### config.mk
export PLATFORM = asap7
export DESIGN_NAME = glb_rx_ppe_sync_ctrl
export DESIGN_NICKNAME = d
export VERILOG_FILES = /design/src/rtl/glb_rx_ppe_sync_ctrl.sv
export SDC_FILE = /design/constraint.sdc
export NUM_CORES = 1
export LEC_CHECK = 0
export BUFFER_PORTS_ARGS = -buffer_cell BUFx2_ASAP7_75t_R
export CAP_MARGIN = 15
export CORE_MARGIN = 1
export CORE_UTILIZATION = 63
export CORNER = WC
export DETAILED_ROUTE_END_ITERATION = 8
export PLACE_DENSITY = 0.95
export SLEW_MARGIN = 20
export SYNTH_ARGS = -nofsm -noshare
export SYNTH_HDL_FRONTEND = slang
export SYNTH_SLANG_ARGS = --single-unit
### constraint.sdc
# times in ps, capacitances in fF
create_clock -name cclk -period 795 [get_ports cclk]
set_input_delay 238.5 -clock cclk [delete_from_list [all_inputs] [get_ports cclk]]
set_output_delay 238.5 -clock cclk [all_outputs]
set_load 2 [all_outputs]
### src/rtl/glb_rx_ppe_sync_ctrl.sv
// glb_rx_ppe_sync_ctrl
// Global RX control: broadcasts a shared-table sync to N_PPE lanes and
// collects one ack per lane. Each round has a per-lane enable mask, an
// optional timeout that captures which lanes are missing, and an epoch
// counter of successful rounds.
//
// Ports:
//   cclk, rst_n          core clock, asynchronous active-low reset
//   req_valid/req_ready  round request handshake (ready only when idle)
//   req_mask, tmo_limit  participating lanes and ack timeout (0 = none),
//                        sampled at accept
//   glb_sync  [N_PPE]    per-lane sync level, drops after that lane acks
//   glb_ack   [N_PPE]    per-lane ack pulse
//   done, timeout        1-cycle round completion / abort pulses
//   ack_missing [N_PPE]  lanes still outstanding at the last timeout
//   epoch     [EPOCH_W]  wrapping count of successful rounds
//
// Optional feature (macro GLB_RX_PPE_SPURIOUS_CNT_EN): adds output
// spurious_cnt[15:0], a saturating count of ignored ack bits.
module glb_rx_ppe_sync_ctrl #(
    parameter int unsigned N_PPE   = 4,
    parameter int unsigned TMO_W   = 16,
    parameter int unsigned EPOCH_W = 8
) (
    input  logic               cclk,
    input  logic               rst_n,
    input  logic               req_valid,
    output logic               req_ready,
    input  logic [N_PPE-1:0]   req_mask,
    input  logic [TMO_W-1:0]   tmo_limit,
    output logic [N_PPE-1:0]   glb_sync,
    input  logic [N_PPE-1:0]   glb_ack,
    output logic               done,
    output logic               timeout,
    output logic [N_PPE-1:0]   ack_missing,
    output logic [EPOCH_W-1:0] epoch
`ifdef GLB_RX_PPE_SPURIOUS_CNT_EN
    ,
    output logic [15:0]        spurious_cnt
`endif
);

    typedef enum logic [1:0] {
        S_IDLE = 2'd0,
        S_SYNC = 2'd1,
        S_DONE = 2'd2,
        S_ERR  = 2'd3
    } state_e;

    state_e             state_q, state_d;
    logic [N_PPE-1:0]   mask_q, mask_d;
    logic [TMO_W-1:0]   lim_q, lim_d;
    logic [N_PPE-1:0]   ack_seen_q, ack_seen_d;
    logic [TMO_W-1:0]   tmo_cnt_q, tmo_cnt_d;
    logic               req_ready_q, req_ready_d;
    logic [N_PPE-1:0]   glb_sync_q, glb_sync_d;
    logic               done_q, done_d;
    logic               timeout_q, timeout_d;
    logic [N_PPE-1:0]   ack_missing_q, ack_missing_d;
    logic [EPOCH_W-1:0] epoch_q, epoch_d;
    logic [N_PPE-1:0]   outstanding;

    // Next-state and registered-output logic
    always_comb begin
        state_d       = state_q;
        mask_d        = mask_q;
        lim_d         = lim_q;
        ack_seen_d    = ack_seen_q;
        tmo_cnt_d     = tmo_cnt_q;
        glb_sync_d    = glb_sync_q;
        done_d        = 1'b0;
        timeout_d     = 1'b0;
        ack_missing_d = ack_missing_q;
        epoch_d       = epoch_q;
        outstanding   = '0;

        case (state_q)
            S_IDLE: begin
                if (req_valid && req_ready_q) begin
                    state_d       = S_SYNC;
                    mask_d        = req_mask;
                    lim_d         = tmo_limit;
                    ack_seen_d    = '0;
                    tmo_cnt_d     = '0;
                    ack_missing_d = '0;
                    glb_sync_d    = req_mask;
                end
            end
            S_SYNC: begin
                ack_seen_d  = ack_seen_q | (glb_ack & mask_q);
                outstanding = mask_q & ~ack_seen_d;
                glb_sync_d  = outstanding;
                if (tmo_cnt_q != '1) begin
                    tmo_cnt_d = tmo_cnt_q + TMO_W'(1);
                end
                // Completion is checked first so a last ack beats a same-cycle timeout
                if (outstanding == '0) begin
                    state_d    = S_DONE;
                    done_d     = 1'b1;
                    glb_sync_d = '0;
                    epoch_d    = epoch_q + EPOCH_W'(1);
                end else if ((lim_q != '0) && (tmo_cnt_q == lim_q)) begin
                    state_d       = S_ERR;
                    timeout_d     = 1'b1;
                    glb_sync_d    = '0;
                    ack_missing_d = outstanding;
                end
            end
            S_DONE:  state_d = S_IDLE;
            S_ERR:   state_d = S_IDLE;
            default: state_d = S_IDLE;
        endcase

        req_ready_d = (state_d == S_IDLE);
    end

    always_ff @(posedge cclk or negedge rst_n) begin
        if (!rst_n) begin
            state_q       <= S_IDLE;
            mask_q        <= '0;
            lim_q         <= '0;
            ack_seen_q    <= '0;
            tmo_cnt_q     <= '0;
            req_ready_q   <= 1'b1;
            glb_sync_q    <= '0;
            done_q        <= 1'b0;
            timeout_q     <= 1'b0;
            ack_missing_q <= '0;
            epoch_q       <= '0;
        end else begin
            state_q       <= state_d;
            mask_q        <= mask_d;
            lim_q         <= lim_d;
            ack_seen_q    <= ack_seen_d;
            tmo_cnt_q     <= tmo_cnt_d;
            req_ready_q   <= req_ready_d;
            glb_sync_q    <= glb_sync_d;
            done_q        <= done_d;
            timeout_q     <= timeout_d;
            ack_missing_q <= ack_missing_d;
            epoch_q       <= epoch_d;
        end
    end

    assign req_ready   = req_ready_q;
    assign glb_sync    = glb_sync_q;
    assign done        = done_q;
    assign timeout     = timeout_q;
    assign ack_missing = ack_missing_q;
    assign epoch       = epoch_q;

`ifdef GLB_RX_PPE_SPURIOUS_CNT_EN
    logic [N_PPE-1:0] ignored;
    logic [16:0]      spur_sum;
    logic [15:0]      spur_q, spur_d;

    // Ignored ack bits: everything outside SYNC, else unmasked or already-acked lanes
    always_comb begin
        ignored = glb_ack;
        if (state_q == S_SYNC) begin
            ignored = glb_ack & ~(mask_q & ~ack_seen_q);
        end
        spur_sum = {1'b0, spur_q};
        for (int i = 0; i < int'(N_PPE); i++) begin
            spur_sum = spur_sum + 17'(ignored[i]);
        end
        spur_d = spur_sum[16] ? 16'hFFFF : spur_sum[15:0];
    end

    always_ff @(posedge cclk or negedge rst_n) begin
        if (!rst_n) begin
            spur_q <= '0;
        end else begin
            spur_q <= spur_d;
        end
    end

    assign spurious_cnt = spur_q;
`endif

endmodule
### asap7_excerpts/config.mk
# Some lines of asap7/config.mk
# The design's config.mk overrides what is set with ?=.
export DONT_USE_CELLS          = *x1p*_ASAP7* *xp*_ASAP7*
export DONT_USE_CELLS          += SDF* ICG*
export IO_PLACER_H             ?= M4
export IO_PLACER_V             ?= M5
export MIN_ROUTING_LAYER       ?= M2
export MIN_CLK_ROUTING_LAYER   ?= M4
export MAX_ROUTING_LAYER       ?= M7
### asap7_excerpts/tech.lef
# Some lines of asap7/lef/asap7_tech_1x_201209.lef
LAYER M1
  TYPE ROUTING ;
  DIRECTION VERTICAL ;
  PITCH 0.036 ;
  WIDTH 0.018 ;
END M1
LAYER M2
  TYPE ROUTING ;
  DIRECTION HORIZONTAL ;
  WIDTH 0.018 ;
  PITCH 0.045 0.036 ;
END M2
LAYER M3
  TYPE ROUTING ;
  DIRECTION VERTICAL ;
  PITCH 0.036 ;
  WIDTH 0.018 ;
END M3
LAYER M4
  TYPE ROUTING ;
  DIRECTION HORIZONTAL ;
  PITCH 0.048 ;
  WIDTH 0.024 ;
END M4
LAYER M5
  TYPE ROUTING ;
  DIRECTION VERTICAL ;
  PITCH 0.048 ;
  WIDTH 0.024 ;
END M5
LAYER M6
  TYPE ROUTING ;
  DIRECTION HORIZONTAL ;
  PITCH 0.064 ;
  WIDTH 0.032 ;
END M6
LAYER M7
  TYPE ROUTING ;
  DIRECTION VERTICAL ;
  PITCH 0.064 ;
  WIDTH 0.032 ;
  TYPE ROUTING ;
  DIRECTION VERTICAL ;
END M7
# Some lines of asap7/lef/asap7sc7p5t_28_R_1x_220121a.lef
SITE asap7sc7p5t
  CLASS CORE ;
  SIZE 0.054 BY 0.270 ;
END asap7sc7p5t
### asap7_excerpts/setRC.tcl
# Some lines of asap7/setRC.tcl
# kohm/um and fF/um, for estimates until the routed wires are extracted.
set_layer_rc -layer M2 -resistance 4.62311E-02 -capacitance 1.84542E-01
set_layer_rc -layer M3 -resistance 3.63251E-02 -capacitance 1.53955E-01
set_layer_rc -layer M4 -resistance 2.03083E-02 -capacitance 1.89434E-01
set_layer_rc -layer M5 -resistance 1.93005E-02 -capacitance 1.71593E-01
set_layer_rc -layer M6 -resistance 1.18619E-02 -capacitance 1.76146E-01
set_layer_rc -layer M7 -resistance 1.25311E-02 -capacitance 1.47030E-01
set_wire_rc -signal -resistance 3.23151E-02 -capacitance 1.73323E-01
set_wire_rc -clock -resistance 5.13971E-02 -capacitance 1.44549E-01
### asap7_excerpts/cells.lib
/* Excerpt of the cell library that the flow read, with its values unchanged. It holds, for a
   selection of cell families, the type with the most total area after synthesis of the first run.
   Some cells of the worst setup path after synthesis of the first run are included. Delay tables
   are given for some arcs of that path, cut to the rows and columns near its slews and loads. Where
   several tables fit an arc's edges, the slowest sets its delay; tables that set no delay on this
   path are left out. All files have the units and conditions of the first. Everything else is left
   out. */
/* asap7/lib/NLDM/asap7sc7p5t_AO_RVT_SS_nldm_211120.lib.gz */
library (asap7sc7p5t_AO_RVT_SS_nldm_211120) {
  delay_model : table_lookup;
  capacitive_load_unit (1,ff);
  leakage_power_unit : "1pW";
  time_unit : "1ps";
  voltage_unit : "1V";
  nom_temperature : 100;
  nom_voltage : 0.63;
  operating_conditions (PVT_0P63V_100C) {
    process : 1;
    temperature : 100;
    voltage : 0.63;
  }
  lu_table_template (delay_template_7x7_x1) {
    variable_1 : input_net_transition;
    variable_2 : total_output_net_capacitance;
  }
  cell (AO21x1_ASAP7_75t_R) {
    area : 0.08748;
    leakage_power () {
      value : 1595.57;
    }
    pin (Y) {
      direction : output;
      function : "(A1 * A2) + (B)";
    }
    pin (A1) {
      direction : input;
      capacitance : 0.514506;
    }
    pin (A2) {
      direction : input;
      capacitance : 0.528252;
    }
    pin (B) {
      direction : input;
      capacitance : 0.529141;
    }
  }
  cell (AO33x2_ASAP7_75t_R) {
    area : 0.1458;
    pin (Y) {
      direction : output;
      function : "(A1 * A2 * A3) + (B1 * B2 * B3)";
      timing () {
        related_pin : "A3";
        timing_sense : positive_unate;
        timing_type : combinational;
        when : "(A1 * A2 * B1 * B2 * !B3)";
        cell_fall (delay_template_7x7_x1) {
          index_1 ("10, 20, 40");
          index_2 ("1.44, 2.88");
          values ( \
            "64.4219, 71.0413", \
            "67.1486, 73.7626", \
            "72.1296, 78.7347" \
          );
        }
      }
    }
    pin (A1) {
      direction : input;
      capacitance : 0.457158;
    }
    pin (A2) {
      direction : input;
      capacitance : 0.395074;
    }
    pin (A3) {
      direction : input;
      capacitance : 0.428775;
    }
    pin (B1) {
      direction : input;
      capacitance : 0.49015;
    }
    pin (B2) {
      direction : input;
      capacitance : 0.432394;
    }
    pin (B3) {
      direction : input;
      capacitance : 0.453133;
    }
  }
}
/* asap7/lib/NLDM/asap7sc7p5t_INVBUF_RVT_SS_nldm_220122.lib.gz */
library (asap7sc7p5t_INVBUF_RVT_SS_nldm_211120) {
  lu_table_template (delay_template_7x7_x1) {
    variable_1 : input_net_transition;
    variable_2 : total_output_net_capacitance;
  }
  cell (INVx1_ASAP7_75t_R) {
    area : 0.04374;
    leakage_power () {
      value : 707.158;
    }
    pin (Y) {
      direction : output;
      function : "!A";
      timing () {
        related_pin : "A";
        timing_sense : negative_unate;
        timing_type : combinational;
        cell_fall (delay_template_7x7_x1) {
          index_1 ("5, 10");
          index_2 ("0.72, 1.44");
          values ( \
            "8.10077, 11.6397", \
            "10.0385, 13.475" \
          );
        }
      }
    }
    pin (A) {
      direction : input;
      capacitance : 0.578766;
    }
  }
}
/* asap7/lib/NLDM/asap7sc7p5t_SEQ_RVT_SS_nldm_220123.lib */
library (asap7sc7p5t_SEQ_RVT_SS_nldm_220123) {
  cell (DFFASRHQNx1_ASAP7_75t_R) {
    area : 0.37908;
    leakage_power () {
      value : 4004.39;
    }
    pin (QN) {
      direction : output;
      function : "IQN";
    }
    pin (CLK) {
      direction : input;
      capacitance : 0.433982;
    }
    pin (D) {
      direction : input;
      capacitance : 0.527811;
    }
    pin (RESETN) {
      direction : input;
      capacitance : 0.704025;
    }
    pin (SETN) {
      direction : input;
      capacitance : 1.02641;
    }
    ff (IQN,IQNN) {
      clear : "!SETN";
      clocked_on : "CLK";
      next_state : "!D";
      preset : "!RESETN";
    }
  }
}
/* asap7/lib/NLDM/asap7sc7p5t_SIMPLE_RVT_SS_nldm_211120.lib.gz */
library (asap7sc7p5t_SIMPLE_RVT_SS_nldm_211120) {
  lu_table_template (delay_template_7x7_x1) {
    variable_1 : input_net_transition;
    variable_2 : total_output_net_capacitance;
  }
  cell (NOR2x1_ASAP7_75t_R) {
    area : 0.08748;
    leakage_power () {
      value : 1352.53;
    }
    pin (Y) {
      direction : output;
      function : "(!A * !B)";
    }
    pin (A) {
      direction : input;
      capacitance : 0.940205;
    }
    pin (B) {
      direction : input;
      capacitance : 0.955654;
    }
  }
  cell (OR3x1_ASAP7_75t_R) {
    area : 0.08748;
    pin (Y) {
      direction : output;
      function : "(A) + (B) + (C)";
      timing () {
        related_pin : "C";
        timing_sense : positive_unate;
        timing_type : combinational;
        cell_fall (delay_template_7x7_x1) {
          index_1 ("20, 40, 80");
          index_2 ("0.72, 1.44");
          values ( \
            "46.2898, 51.8108", \
            "49.9615, 55.4759", \
            "55.8616, 61.5917" \
          );
        }
      }
    }
    pin (A) {
      direction : input;
      capacitance : 0.549179;
    }
    pin (B) {
      direction : input;
      capacitance : 0.510903;
    }
    pin (C) {
      direction : input;
      capacitance : 0.511424;
    }
  }
  cell (XNOR2x2_ASAP7_75t_R) {
    area : 0.16038;
    leakage_power () {
      value : 3279.96;
    }
    pin (Y) {
      direction : output;
      function : "(A * B) + (!A * !B)";
      timing () {
        related_pin : "B";
        timing_sense : negative_unate;
        timing_type : combinational;
        when : "!A";
        cell_rise (delay_template_7x7_x1) {
          index_1 ("20, 40");
          index_2 ("1.44, 2.88");
          values ( \
            "46.7809, 52.0103", \
            "52.4053, 57.6436" \
          );
        }
      }
    }
    pin (A) {
      direction : input;
      capacitance : 0.902191;
    }
    pin (B) {
      direction : input;
      capacitance : 0.858791;
    }
  }
}
After elaboration in Yosys (flattened, before gate mapping)
Index checks and enable logic that the tools add are counted.
{"block": "classes", "n_reduce_logical": 13, "n_eq_ne": 9, "muxes": 21, "n_bitwise": 4, "add_sub_neg": 2}
{"cell": "16-bit 2-to-1 mux", "count": 2}
{"cell": "16-bit case mux with 2 select lines", "count": 1}
{"cell": "4-bit 2-to-1 mux", "count": 6}
{"cell": "4-bit case mux with 2 select lines", "count": 3}
{"cell": "16-bit by 1-bit adder with 16-bit output, second input constant", "count": 1}
{"cell": "16-bit == test", "count": 1}
{"cell": "16-bit inequality test, second input constant", "count": 1}
{"cell": "16-bit nonzero test", "count": 1}
{"cell": "8-bit by 1-bit adder with 8-bit output, second input constant", "count": 1}
{"cell": "4-bit bitwise AND", "count": 2}
{"cell": "2-bit inequality test, second input constant", "count": 4}
{"cell": "2-bit 2-to-1 mux", "count": 3}
{"cell": "2-bit case mux with 3 select lines", "count": 1}
{"cell": "2-bit AND reduction", "count": 3}
{"cell": "1-bit 2-to-1 mux", "count": 5}
{"cell": "2-bit == test, second input constant", "count": 2}
{"cell": "2-bit logical NOT", "count": 2}
{"cell": "4-bit logical NOT", "count": 1}
{"cell": "4-bit inverter", "count": 1}
{"cell": "4-bit OR", "count": 1}
{"cell": "4-bit AND reduction", "count": 1}
{"cell": "3-bit AND reduction", "count": 1}
{"cell": "2-bit by 1-bit == test with 1-bit output, second input constant", "count": 1}
{"cell": "1-bit logical AND", "count": 2}
{"cell": "2 further kinds", "count": 2}
{"block": "totals", "word_cells": 60, "in_bits": 27, "reg_bits": 61}

Depth between registers and ports, before layout
Gate-level depths: netlist of the first run.
{"block": "depth", "ltp_word": 8, "mapped_depth": 7, "mapped_depth_nobuf": 6}

Worst setup path before layout of the first run
Ideal clock, no wire load.
{"block": "synth_path", "path_kind": "input -> register", "from": "input glb_ack[0]", "to": "register epoch_q[7], in the netlist epoch[7]", "stages": 6, "n_path_buf": 0, "t_arrival_ps": 567.6, "required_time_ps": 760.7, "setup_slack_ps": 193.2, "path_cell_list": "INVx1 > AO33x2 > OR4x1 > OR5x1 > OR3x1 > XNOR2x2"}
{"block": "synth_between", "elab_chain_cells": 6}
{"item": "from (decl)", "line_no": "32", "source": "input logic [N_PPE-1:0] glb_ack,"}
{"item": "4-bit bitwise AND", "line_no": "90", "source": "ack_seen_d = ack_seen_q | (glb_ack & mask_q);"}
{"item": "4-bit OR", "line_no": "90"}
{"item": "4-bit inverter", "line_no": "91", "source": "outstanding = mask_q & ~ack_seen_d;"}
{"item": "4-bit bitwise AND", "line_no": "91"}
{"item": "4-bit logical NOT", "line_no": "97", "source": "if (outstanding == '0) begin"}
{"item": "2-bit AND reduction (no line)"}
{"item": "to (signal assigned)", "line_no": "141", "source": "epoch_q <= epoch_d;"}
{"item": "to (decl)", "line_no": "60", "source": "logic [EPOCH_W-1:0] epoch_q, epoch_d;"}
Every way passes these cells.
A chain may end at the register's enable or synchronous reset.

Worst setup path in the final report of the first run
{"block": "layout_path", "from": "register tmo_cnt_q[0]", "to": "register tmo_cnt_q[5]"}
{"block": "layout_between", "elab_chain_cells": 3, "elab_cells_between_ends": 6, "classes_between": "add/sub (1); eq/ne (2); mux (2); reduce/logical (1)"}
{"item": "from (decl)", "line_no": "54", "source": "logic [TMO_W-1:0] tmo_cnt_q, tmo_cnt_d;"}
{"item": "from (signal assigned)", "line_no": "135", "source": "tmo_cnt_q <= tmo_cnt_d;"}
{"item": "16-bit by 1-bit adder with 16-bit output or 16-bit inequality test (tied branches)", "line_no": "94, 93"}
{"item": "16-bit 2-to-1 mux or 2-bit inequality test (tied branches)"}
{"item": "16-bit case mux with 2 select lines or 3-bit AND reduction (tied branches)"}
Parallel ways exist; a longest one is shown, timed or not. The select of a mux whose other input is x is not followed.

Cells and area after synthesis of the first run, for the excerpt's cell types
{"cell": "DFFASRHQNx1", "count": 61, "area_um2": 23.124}
{"cell": "XNOR2x2", "count": 22, "area_um2": 3.528}
{"cell": "AO21x1", "count": 36, "area_um2": 3.149}
{"cell": "NOR2x1", "count": 25, "area_um2": 2.187}
{"cell": "INVx1", "count": 43, "area_um2": 1.881}
{"cell": "OR3x1", "count": 16, "area_um2": 1.400}
{"cell": "AO33x2", "count": 2, "area_um2": 0.292}
{"cell": "types not in the excerpt (21)", "count": 98, "area_um2": 10.468}
{"cell": "total", "count": 303, "area_um2": 46.029}

Worst setup path after synthesis of the first run, arc by arc
Ideal clock, no wire load.
{"block": "synth_path_start", "path_kind": "input -> register", "input_arrival_ps": 238.5}
{"cell": "INVx1", "arc": "A->Y", "edges": "rise->fall", "input_slew_ps": 0.0, "load_cap_fF": 0.94, "arc_delay_ps": 7.3}
{"cell": "AO33x2", "arc": "A3->Y", "edges": "fall->fall", "input_slew_ps": 11.3, "load_cap_fF": 1.55, "arc_delay_ps": 65.3}
{"cell": "OR4x1", "arc": "D->Y", "edges": "fall->fall", "input_slew_ps": 25.4, "load_cap_fF": 1.79, "arc_delay_ps": 69.3}
{"cell": "OR5x1", "arc": "E->Y", "edges": "fall->fall", "input_slew_ps": 33.8, "load_cap_fF": 2.16, "arc_delay_ps": 88.5}
{"cell": "OR3x1", "arc": "C->Y", "edges": "fall->fall", "input_slew_ps": 41.6, "load_cap_fF": 1.21, "arc_delay_ps": 54.0}
{"cell": "XNOR2x2", "arc": "B->Y", "edges": "fall->rise", "input_slew_ps": 24.5, "load_cap_fF": 0.53, "arc_delay_ps": 44.7}
{"block": "synth_path_end", "t_arrival_ps": 567.6, "required_time_ps": 760.7, "setup_slack_ps": 193.1}

==> results of run 1 <==
[synth_stat cells]
cell / number
NOR2x1: 25
OR5x1: 2
TIEHIx1: 1
OR2x2: 5
OR5x2: 1
BUFx5: 1
DFFASRHQNx1: 61
AND2x2: 5
AO21x1: 36
OR4x1: 5
OR3x1: 16
OAI22x1: 2
BUFx2: 10
OA21x2: 13
BUFx6f: 1
INVx1: 43
OR4x2: 1
AO33x2: 2
OAI21x1: 10
AOI21x1: 9
AND4x1: 6
XNOR2x2: 22
AND5x1: 5
NOR3x1: 4
AND3x1: 6
OR2x4: 2
AO222x2: 4
NAND2x1: 5
[power by group]
group,internal (mW),leakage (nW),switching (mW)
Sequential,0.0952,133,0.0254
Clock,0.0246,24.5,0.0230
Combinational,0.0693,337,0.0653
[sequential cells by signal, summed over array words and instances (netlist names)]
name / flops
ack_missing: 4
ack_seen_q: 4
done: 1
epoch: 8
glb_sync: 4
lim_q: 16
mask_q: 4
req_ready: 1
state_q: 2
timeout: 1
tmo_cnt_q: 16
[kinds of logic (layout without fill, tap and decap cells)]
group           Yosys count  after routing  synth area share, %
buf+inv                  55            105                 6.24
compound gates           76             76                 17.3
simple gates             88             88                 18.4
xor+xnor                 22             22                 7.67
flops                    61             61                 50.2
other cells               1             61               0.0950
[critical path: stages, from the launching register on]
cell and delay [ps]:
DFFASRHQNx1 138, OR5x2 108, OR5x1 93, OR4x2 87, OAI21x1 89, AO21x1 51, AO21x1 30
[area by class of cell]
class,instances,area [um2]
flip-flops and latches,61,23.1
multi-input cells,186,20.0
fillers,319,16.4
repair buffers,48,3.59
tie cells,61,2.67
inverters,43,1.88
well taps,62,1.81
clock buffers,14,1.49
[how the worst max path moves through the flow]
stage / endpoint / slack, ps / depth (start not counted)
after CTS: tmo_cnt_q[5]$_DFFE_PN0P_ / 170 / 6
after global routing: tmo_cnt_q[10]$_DFFE_PN0P_ / 147 / 6
after detailed placement: epoch[7]$_DFFE_PN0P_ / 151 / 7
after floorplan: epoch[7]$_DFFE_PN0P_ / 193 / 6
after global placement: epoch[7]$_DFFE_PN0P_ / 159 / 7
final: tmo_cnt_q[5]$_DFFE_PN0P_ / 166 / 6
[per-layer routing]
metal | wire length [um] | track usage, % | up-vias
M1 | - | - | 1177
M2 | 282 | 21.0 | 1716
M3 | 458 | 22.0 | 243
M4 | 101 | 2.52 | 25
M5 | 27 | 3.15 | 0
M6 | 0 | 0 | 0
M7 | 0 | 0 | -
==> run summary, run 1 <==
Crit path launch type: register
H-Tree Depth: 3
N_diodes: 0
Area leader, netlist: DFFASRHQNx1
Yosys top cell area share: 50.2%
Hold depth: 1
Final nets: 437
Routability cong.: 0.542
Cell Count, Final, Fillers Out: 475
Routed len/inst: 1.83 um
Non-Filler Cell Area, Final: 54.5 um2
ANT nets after route: 0
# rows: 31
Reg2Reg Setup Slack: 166 ps
Worst-Skew Late Latency: 90 ps
Worst slack, placed: 151 ps
Leak: 494 nW
First-pass GRT wire length: 1.44 mm
Post-synthesis register bit count: 61
Most frequent cells in the layout: DFFASRHQNx1, TIEHIx1, BUFx2
Yosys cell types: 28
Final Hold Vio Count: 0
Total wire length: 871 um
Peak supply drop: 1.75 mV
R2R Path Start: tmo_cnt_q[0]$_DFFE_PN0P_
Largest net degree at the start of global routing: 38
Arrival time at the worst endpoint: 690 ps
Sequential area share after synthesis: 50.2%
Vias in the first global route: 3092
Fin util: 76.9%
Vias: 3161
Worst R2R Path Depth: 6
Cell Area, Placed: 53.1 um2
Skew final: 8.06 ps
Worst slew pin tran: 189 ps
Core area: 71.0 um2
Root buffer cell: BUFx2
R2r endpoint: tmo_cnt_q[5]$_DFFE_PN0P_
Worst Path Class, Setup: reg -> reg
Hold path start: ack_seen_q[3]$_DFFE_PN0P_
Die Y: 10.5 um
Ys Warns: 1
Ports: 46
Post-CTS Hold Buffers: 0
Dpl cells: 461
Final setup viols: 0
Synth top area cells: DFFASRHQNx1, XNOR2x2, AO21x1, NOR2x1, INVx1
Max Cap Viol: 0
Clock Path Buffers: 2
TNS Setup: 0 ps
P per Cell Area: 5560 mW/mm2
Status: completed
Postcts setup bufs: 0
Worst Hold Path EP: ack_seen_q[3]$_DFFE_PN0P_
Hold Crit Class: reg -> reg
Initial detailed-routing violation count: 86
Worst setup margin: 166 ps
Layout area overhead: 18.5%
Design Power: 0.303 mW
Normalized max-slew margin: 40.8%
Share of layout cells above drive strength 1: 28.3%
Final Max Tran Viols: 0
Global route total overflow: 0
DRC Markers: 0
Post_cts resized: 0
Post-DP HPWL: 653 um
Die Area: 111 um2
Cts bufs inserted: 9
Max Fclk: 1590 MHz
1st-pass router iterations: 4
GR Util All Layers: 10.0%
Final period util: 79.1%
Initial core utilization: 64.9%
Post-Syn Instances: 303
Crit path required time: 856 ps
PortBufs: 45
Cell Area, Synth: 46.0 um2
Post-layout min period: 629 ps
CTS tree: done
CTS sink count: 61
Worst hold slack: 89.4 ps
RSZ-0062 raised after global routing: no
Critical Path Fanout Max: 14
Avg Cell Area, Syn: 0.152 um2
Critical path startpoint: tmo_cnt_q[0]$_DFFE_PN0P_
Avg Vias per Cell: 6.65
Critical path endpoint category: register
Clock-pin slew on the worst setup and hold paths: 45 ps
Die Wd: 10.5 um
Note: power is estimated with default switching activity, not from simulation.
==> run 2, diff against run 1 <==
ABC_AREA = 1   (was default)
CORE_UTILIZATION = 54   (was 63)
PLACE_DENSITY = 0.89   (was 0.95)
clock period = 510 ps   (was 795 ps; I/O delays follow)
==> run 2 against run 1 <==
Compared with the run above: clock skew grew 0.96 ps; synthesized cell count up 33%; largest cell class is now multi-input combinational cells; global-route usage is 1.6 points lower; highest routed layer unchanged; first-iteration DRC count down 36%; wire length increased by 13%; largest power group unchanged; cell area is 20% higher; sequential cell count unchanged.
==> run summary, run 2 <==
Sequence of cells on the critical path: INVx1 -> AND3x4 -> AND3x4 -> NAND2x2 -> OAI21x1 -> NAND2x2 -> OAI21x1
P per Cell Area: 8980 mW/mm2
Die Wd: 12.3 um
Post-CTS Hold Buffers: 0
Yosys top cell area share: 40.7%
Vias: 3632
Max Fclk: 2190 MHz
Initial core utilization: 55.7%
Die Y: 12.3 um
Final setup viols: 0
Clock Path Buffers: 2
CTS tree: done
Routed wl M3: 523 um
Crit path required time: 571 ps
Yosys cell types: 29
CP max stage cell: DFFASRHQNx1
Normalized max-slew margin: 45.6%
DRT M2 WL: 345 um
DRC Markers: 0
Post-synthesis register bit count: 61
Status: completed
Worst hold slack: 71.1 ps
Post-layout min period: 457 ps
Largest net degree at the start of global routing: 38
Global route total overflow: 0
Commonest non-fill, non-tap cell in the layout: BUFx2
Crit path max-delay family: simple AND/OR/NAND/NOR gates
Most common cell in the netlist: DFFASRHQNx1
Root buffer cell: BUFx2
Final Hold Vio Count: 0
Routed len/inst: 1.67 um
Sequential area share after synthesis: 40.7%
Buf+Inv Stages, Crit Path: 1
Worst Path Class, Setup: reg -> reg
Cts bufs inserted: 9
Routability cong.: 0.545
FFs w/ async S/R, synth: 100%
Initial detailed-routing violation count: 55
Max Cap Viol: 0
Most frequent cells in the layout: BUFx2, DFFASRHQNx1, TIEHIx1
Post-Syn Instances: 403
Ys Warns: 1
Top post-synthesis cells by count: DFFASRHQNx1, NOR2x1, INVx1
Final nets: 540
Ports: 46
Critical Path Fanout Max: 14
# rows: 37
Final Max Tran Viols: 0
Worst slew pin tran: 174 ps
Vias in the first global route: 3541
Clock-pin slew on the worst setup and hold paths: 56 ps
Arrival time at the worst endpoint: 518 ps
Core area: 102 um2
Post-DP HPWL: 777 um
Post_cts resized: 0
TNS Setup: 0 ps
Worst-Skew Late Latency: 96 ps
1st-pass router iterations: 4
WL M4: 99 um
Final period util: 89.6%
Leak: 594 nW
First-pass GRT wire length: 1.65 mm
Share of layout cells above drive strength 1: 26.4%
Area leader, netlist: DFFASRHQNx1
GR Util All Layers: 8.45%
H-Tree Depth: 3
CP peak stage delay: 127 ps
CTS sink count: 61
Postcts setup bufs: 0
N_diodes: 0
Skew final: 9.02 ps
Crit path launch type: register
Post-synth top flop: DFFASRHQNx1
Hold Crit Class: in -> async
Peak supply drop: 3.74 mV
Number of fill cells in the layout: 488
Avg Vias per Cell: 6.14
Die Area: 150 um2
Avg Cell Area, Syn: 0.141 um2
PortBufs: 45
Synth top area cells: DFFASRHQNx1, NOR2x1, OAI21x1, NAND2x1, XOR2x2
RSZ-0062 raised after global routing: no
Total wire length: 987 um
Critical path endpoint category: register
ANT nets after route: 0
Cell Area, Synth: 56.8 um2
Layout area overhead: 15.2%
==> run 2: cell count changes in the layout (fill, tap and decap cells not counted), moves of 5 or more <==
cell / previous run / this run
NAND3x1: 0 / 13
NOR2x1: 25 / 54
OR2x2: 5 / 0
AND5x1: 5 / 0
AND2x2: 5 / 16
OA21x2: 13 / 3
NAND2x1: 5 / 39
BUFx2: 56 / 65
XOR2x2: 0 / 21
OAI21x1: 10 / 30
XNOR2x2: 22 / 14
OR3x1: 16 / 11
==> run 2: cell type report <==
cell class                      instances  area, um2  area share [%]
Clock buffer                           10      0.860            1.32
Clock inverter                          6      0.554           0.847
Inverter                               49       2.19            3.34
Multi-Input combinational cell        272       29.4            45.0
Sequential cell                        61       23.1            35.4
Tap cell                               74       2.16            3.30
Tie cell                               61       2.67            4.08
Timing Repair Buffer                   59       4.43            6.78
==> run 2: path summary, 6_finish.rpt <==
| check | from | cells after the start | slack (ps) | endpoint |
|---|---|---|---|---|
| setup / recovery | tmo_cnt_q[3]$_DFFE_PN0P_ | 7 | 53 | tmo_cnt_q[10]$_DFFE_PN0P_ |
| hold / removal | rst_n | 1 | 71 | epoch[7]$_DFFE_PN0P_ |
| setup reg to reg | tmo_cnt_q[3]$_DFFE_PN0P_ | 7 | 53 | tmo_cnt_q[10]$_DFFE_PN0P_ |
| hold reg to reg | glb_sync[1]$_DFFE_PN0P_ | 2 | 102 | glb_sync[1]$_DFFE_PN0P_ |
| max in group asynchronous | rst_n | 2 | 288 | lim_q[7]$_DFFE_PN0P_ |
| min in group cclk | tmo_limit[12] | 2 | 77 | lim_q[12]$_DFFE_PN0P_ |
==> run 2: cell families (layout without fill, tap and decap cells) <==
kind of cell | count (synthesis) | count (layout) | share of synthesized area [%]
and+or+nand+nor | 156 | 156 | 27.1
AOI/OAI and AO/OA | 81 | 81 | 14.9
buffers and inverters | 69 | 124 | 7.35
DFF | 61 | 61 | 40.7
xor gates and xnor gates | 35 | 35 | 9.89
other | 1 | 61 | 0.0771
==> run 2: per-layer routing <==
metal | up-vias | GRT usage, % | part of all wire [%]
M7 | - | 0 | 0
M6 | 0 | 0 | 0
M5 | 0 | 1.58 | 1.8
M4 | 23 | 2.86 | 10
M3 | 194 | 18.4 | 53
M2 | 1976 | 18.2 | 35
M1 | 1439 | - | -
==> run 2: worst register-to-register path, stage delays in order, from the launching register on <==
cell and delay, ps:
DFFASRHQNx1 127, INVx1 42, AND3x4 49, AND3x4 45
NAND2x2 28, OAI21x1 44, NAND2x2 59, OAI21x1 30
==> run 2: stage by stage <==
stage	total power [mW]	area (um2)	util (%)	instances	setup slack [ps]
finish	0.587	65.4	64.1	592	53.3
global route	0.612	65.4	64.1	592	41.7
CTS	0.588	65.4	64.1	592	53.6
detailed placement	0.518	64.0	62.8	576	31.6
global placement	0.511	64.0	62.8	576	36.8
floorplan	0.480	59.4	-	463	49.6
==> run 2: power by group <==
group | switching (mW) | internal (mW)
sequential | 0.0426 | 0.151
combinational | 0.170 | 0.152
clock | 0.0453 | 0.0257
total | 0.258 | 0.329
==> run 3, diff against run 2 <==
CORE_UTILIZATION = 45   (was 54)
PLACE_DENSITY = 0.78   (was 0.89)
==> run 3 against run 2 <==
Compared with the run above: clock-buffer cell count grew 1; sequential share of layout area fell by 0.26 points; clock power up 18%; sequential cell count stayed put; critical path depth unchanged; cell count up 1.0%; via count about the same; total power increased by 1.9%; non-clock buffer count shrank 2; register-to-register slack improved by 2 ps; clock skew shrank 3.1 ps; largest cell class unchanged.
==> run summary, run 3 (same netlist as run 2, synthesis figures left out) <==
Status: completed
Clock-pin slew on the worst setup and hold paths: 34 ps
Reg2Reg Setup Slack: 55 ps
Vias: 3633
Max Fclk: 2200 MHz
1st-pass router iterations: 2
Cell Count, Final, Fillers Out: 598
Final period util: 89.1%
Clock Path Buffers: 2
Design Power: 0.598 mW
Cts bufs inserted: 9
Root buffer cell: BUFx4
Global route total overflow: 0
Buf+Inv Stages, Crit Path: 1
N_diodes: 0
Arrival time at the worst endpoint: 511 ps
Critical path endpoint category: register
Final nets: 538
Share of layout cells above drive strength 1: 26.2%
Crit path launch type: register
Max Cap Viol: 0
Final setup viols: 0
Final Hold Vio Count: 0
CP max stage cell: DFFASRHQNx1
Sequence of cells on the critical path: INVx1 -> AND3x4 -> AND3x4 -> NAND2x2 -> OAI21x1 -> NAND2x2 -> OAI21x1
Worst-Skew Late Latency: 91 ps
Die Area: 175 um2
RSZ-0062 raised after global routing: no
Crit path required time: 566 ps
Avg Vias per Cell: 6.08
Routed wl M3: 487 um
CTS tree: done
DRT M2 WL: 379 um
# rows: 41
Dpl cells: 582
Post-DP HPWL: 750 um
Vias in the first global route: 3471
Critical Path Fanout Max: 14
Skew final: 5.94 ps
Routed len/inst: 1.61 um
PortBufs: 45
Final Max Tran Viols: 0
Largest net degree at the start of global routing: 34
Die Y: 13.2 um
Ports: 46
Post-CTS Hold Buffers: 0
Normalized max-slew margin: 49.1%
Initial detailed-routing violation count: 46
H-Tree Depth: 3
CP peak stage delay: 121 ps
Crit path max-delay family: simple AND/OR/NAND/NOR gates
Postcts setup bufs: 0
GR Util All Layers: 7.04%
Worst Path Class, Setup: reg -> reg
Post_cts resized: 0
Uppermost layer routed: M5
Hold Crit Class: in -> async
CTS sink count: 61
First-pass GRT wire length: 1.62 mm
Initial core utilization: 45.9%
Routability cong.: 0.524
P per Cell Area: 9080 mW/mm2
TNS Setup: 0 ps
WL M4: 75 um
Worst slew pin tran: 163 ps
Number of fill cells in the layout: 615
Layout area overhead: 16.1%
Leak: 602 nW
Die Wd: 13.2 um
Peak supply drop: 4.72 mV
Core area: 124 um2
DRC Markers: 0
ANT nets after route: 0
Most frequent cells in the layout: DFFASRHQNx1, TIEHIx1, NOR2x1
Post-layout min period: 455 ps
Total wire length: 964 um
[run 3: worst paths after layout]
check                                    startpoint                        to  cells after the start
setup reg to reg           tmo_cnt_q[3]$_DFFE_PN0P_  tmo_cnt_q[7]$_DFFE_PN0P_                      7
hold reg to reg             glb_sync[1]$_DFFE_PN0P_   glb_sync[1]$_DFFE_PN0P_                      2
setup / recovery           tmo_cnt_q[3]$_DFFE_PN0P_  tmo_cnt_q[7]$_DFFE_PN0P_                      7
hold / removal                                rst_n      epoch[3]$_DFFE_PN0P_                      1
min in group cclk                      tmo_limit[5]      lim_q[5]$_DFFE_PN0P_                      2
max in group asynchronous                     rst_n      lim_q[3]$_DFFE_PN0P_                      2
[run 3: report_power, final]
| group | leakage, nW | switching [mW] | total [mW] | internal [mW] |
|---|---|---|---|---|
| sequential | 131 | 0.0422 | 0.194 | 0.152 |
| combinational | 442 | 0.168 | 0.320 | 0.152 |
| clock | 28.4 | 0.0437 | 0.0836 | 0.0398 |
| total | 602 | 0.254 | 0.598 | 0.343 |
[run 3: metrics by stage]
step	hold slack, ps	utilization, %	worst slack (ps)	cell area (um2)
2_1_floorplan	95.3	-	49.6	59.4
3_3_place_gp	102	51.9	22.4	64.2
3_5_place_dp	103	51.9	10.9	64.2
4_1_cts	78.4	53.2	56.1	65.9
5_1_grt	77.3	53.2	41.0	65.9
6_report	77.2	53.2	55.4	65.9
[run 3: worst register-to-register path: cells and delay by family (launching register included)]
kind	cells	stage delay, ps
flops	1	121
compound gates	2	76
buf+inv	1	41
simple gates	4	183
[run 3: final cells by class]
class                           instances  area [um2]  share of cell area [%]
Clock inverter                          5       0.394                   0.597
Tap cell                               82        2.39                    3.63
Tie cell                               61        2.67                    4.05
Multi-Input combinational cell        272        29.4                    44.7
Clock buffer                           11        1.30                    1.97
Inverter                               49        2.19                    3.32
Sequential cell                        61        23.1                    35.1
Timing Repair Buffer                   57        4.40                    6.68
[run 3: metal layers]
metal / vias to the layer above / global-route usage (%)
M7: - / 0
M6: 0 / 0
M5: 0 / 2.05
M4: 25 / 2.09
M3: 168 / 14.5
M2: 2005 / 15.8
M1: 1435 / -
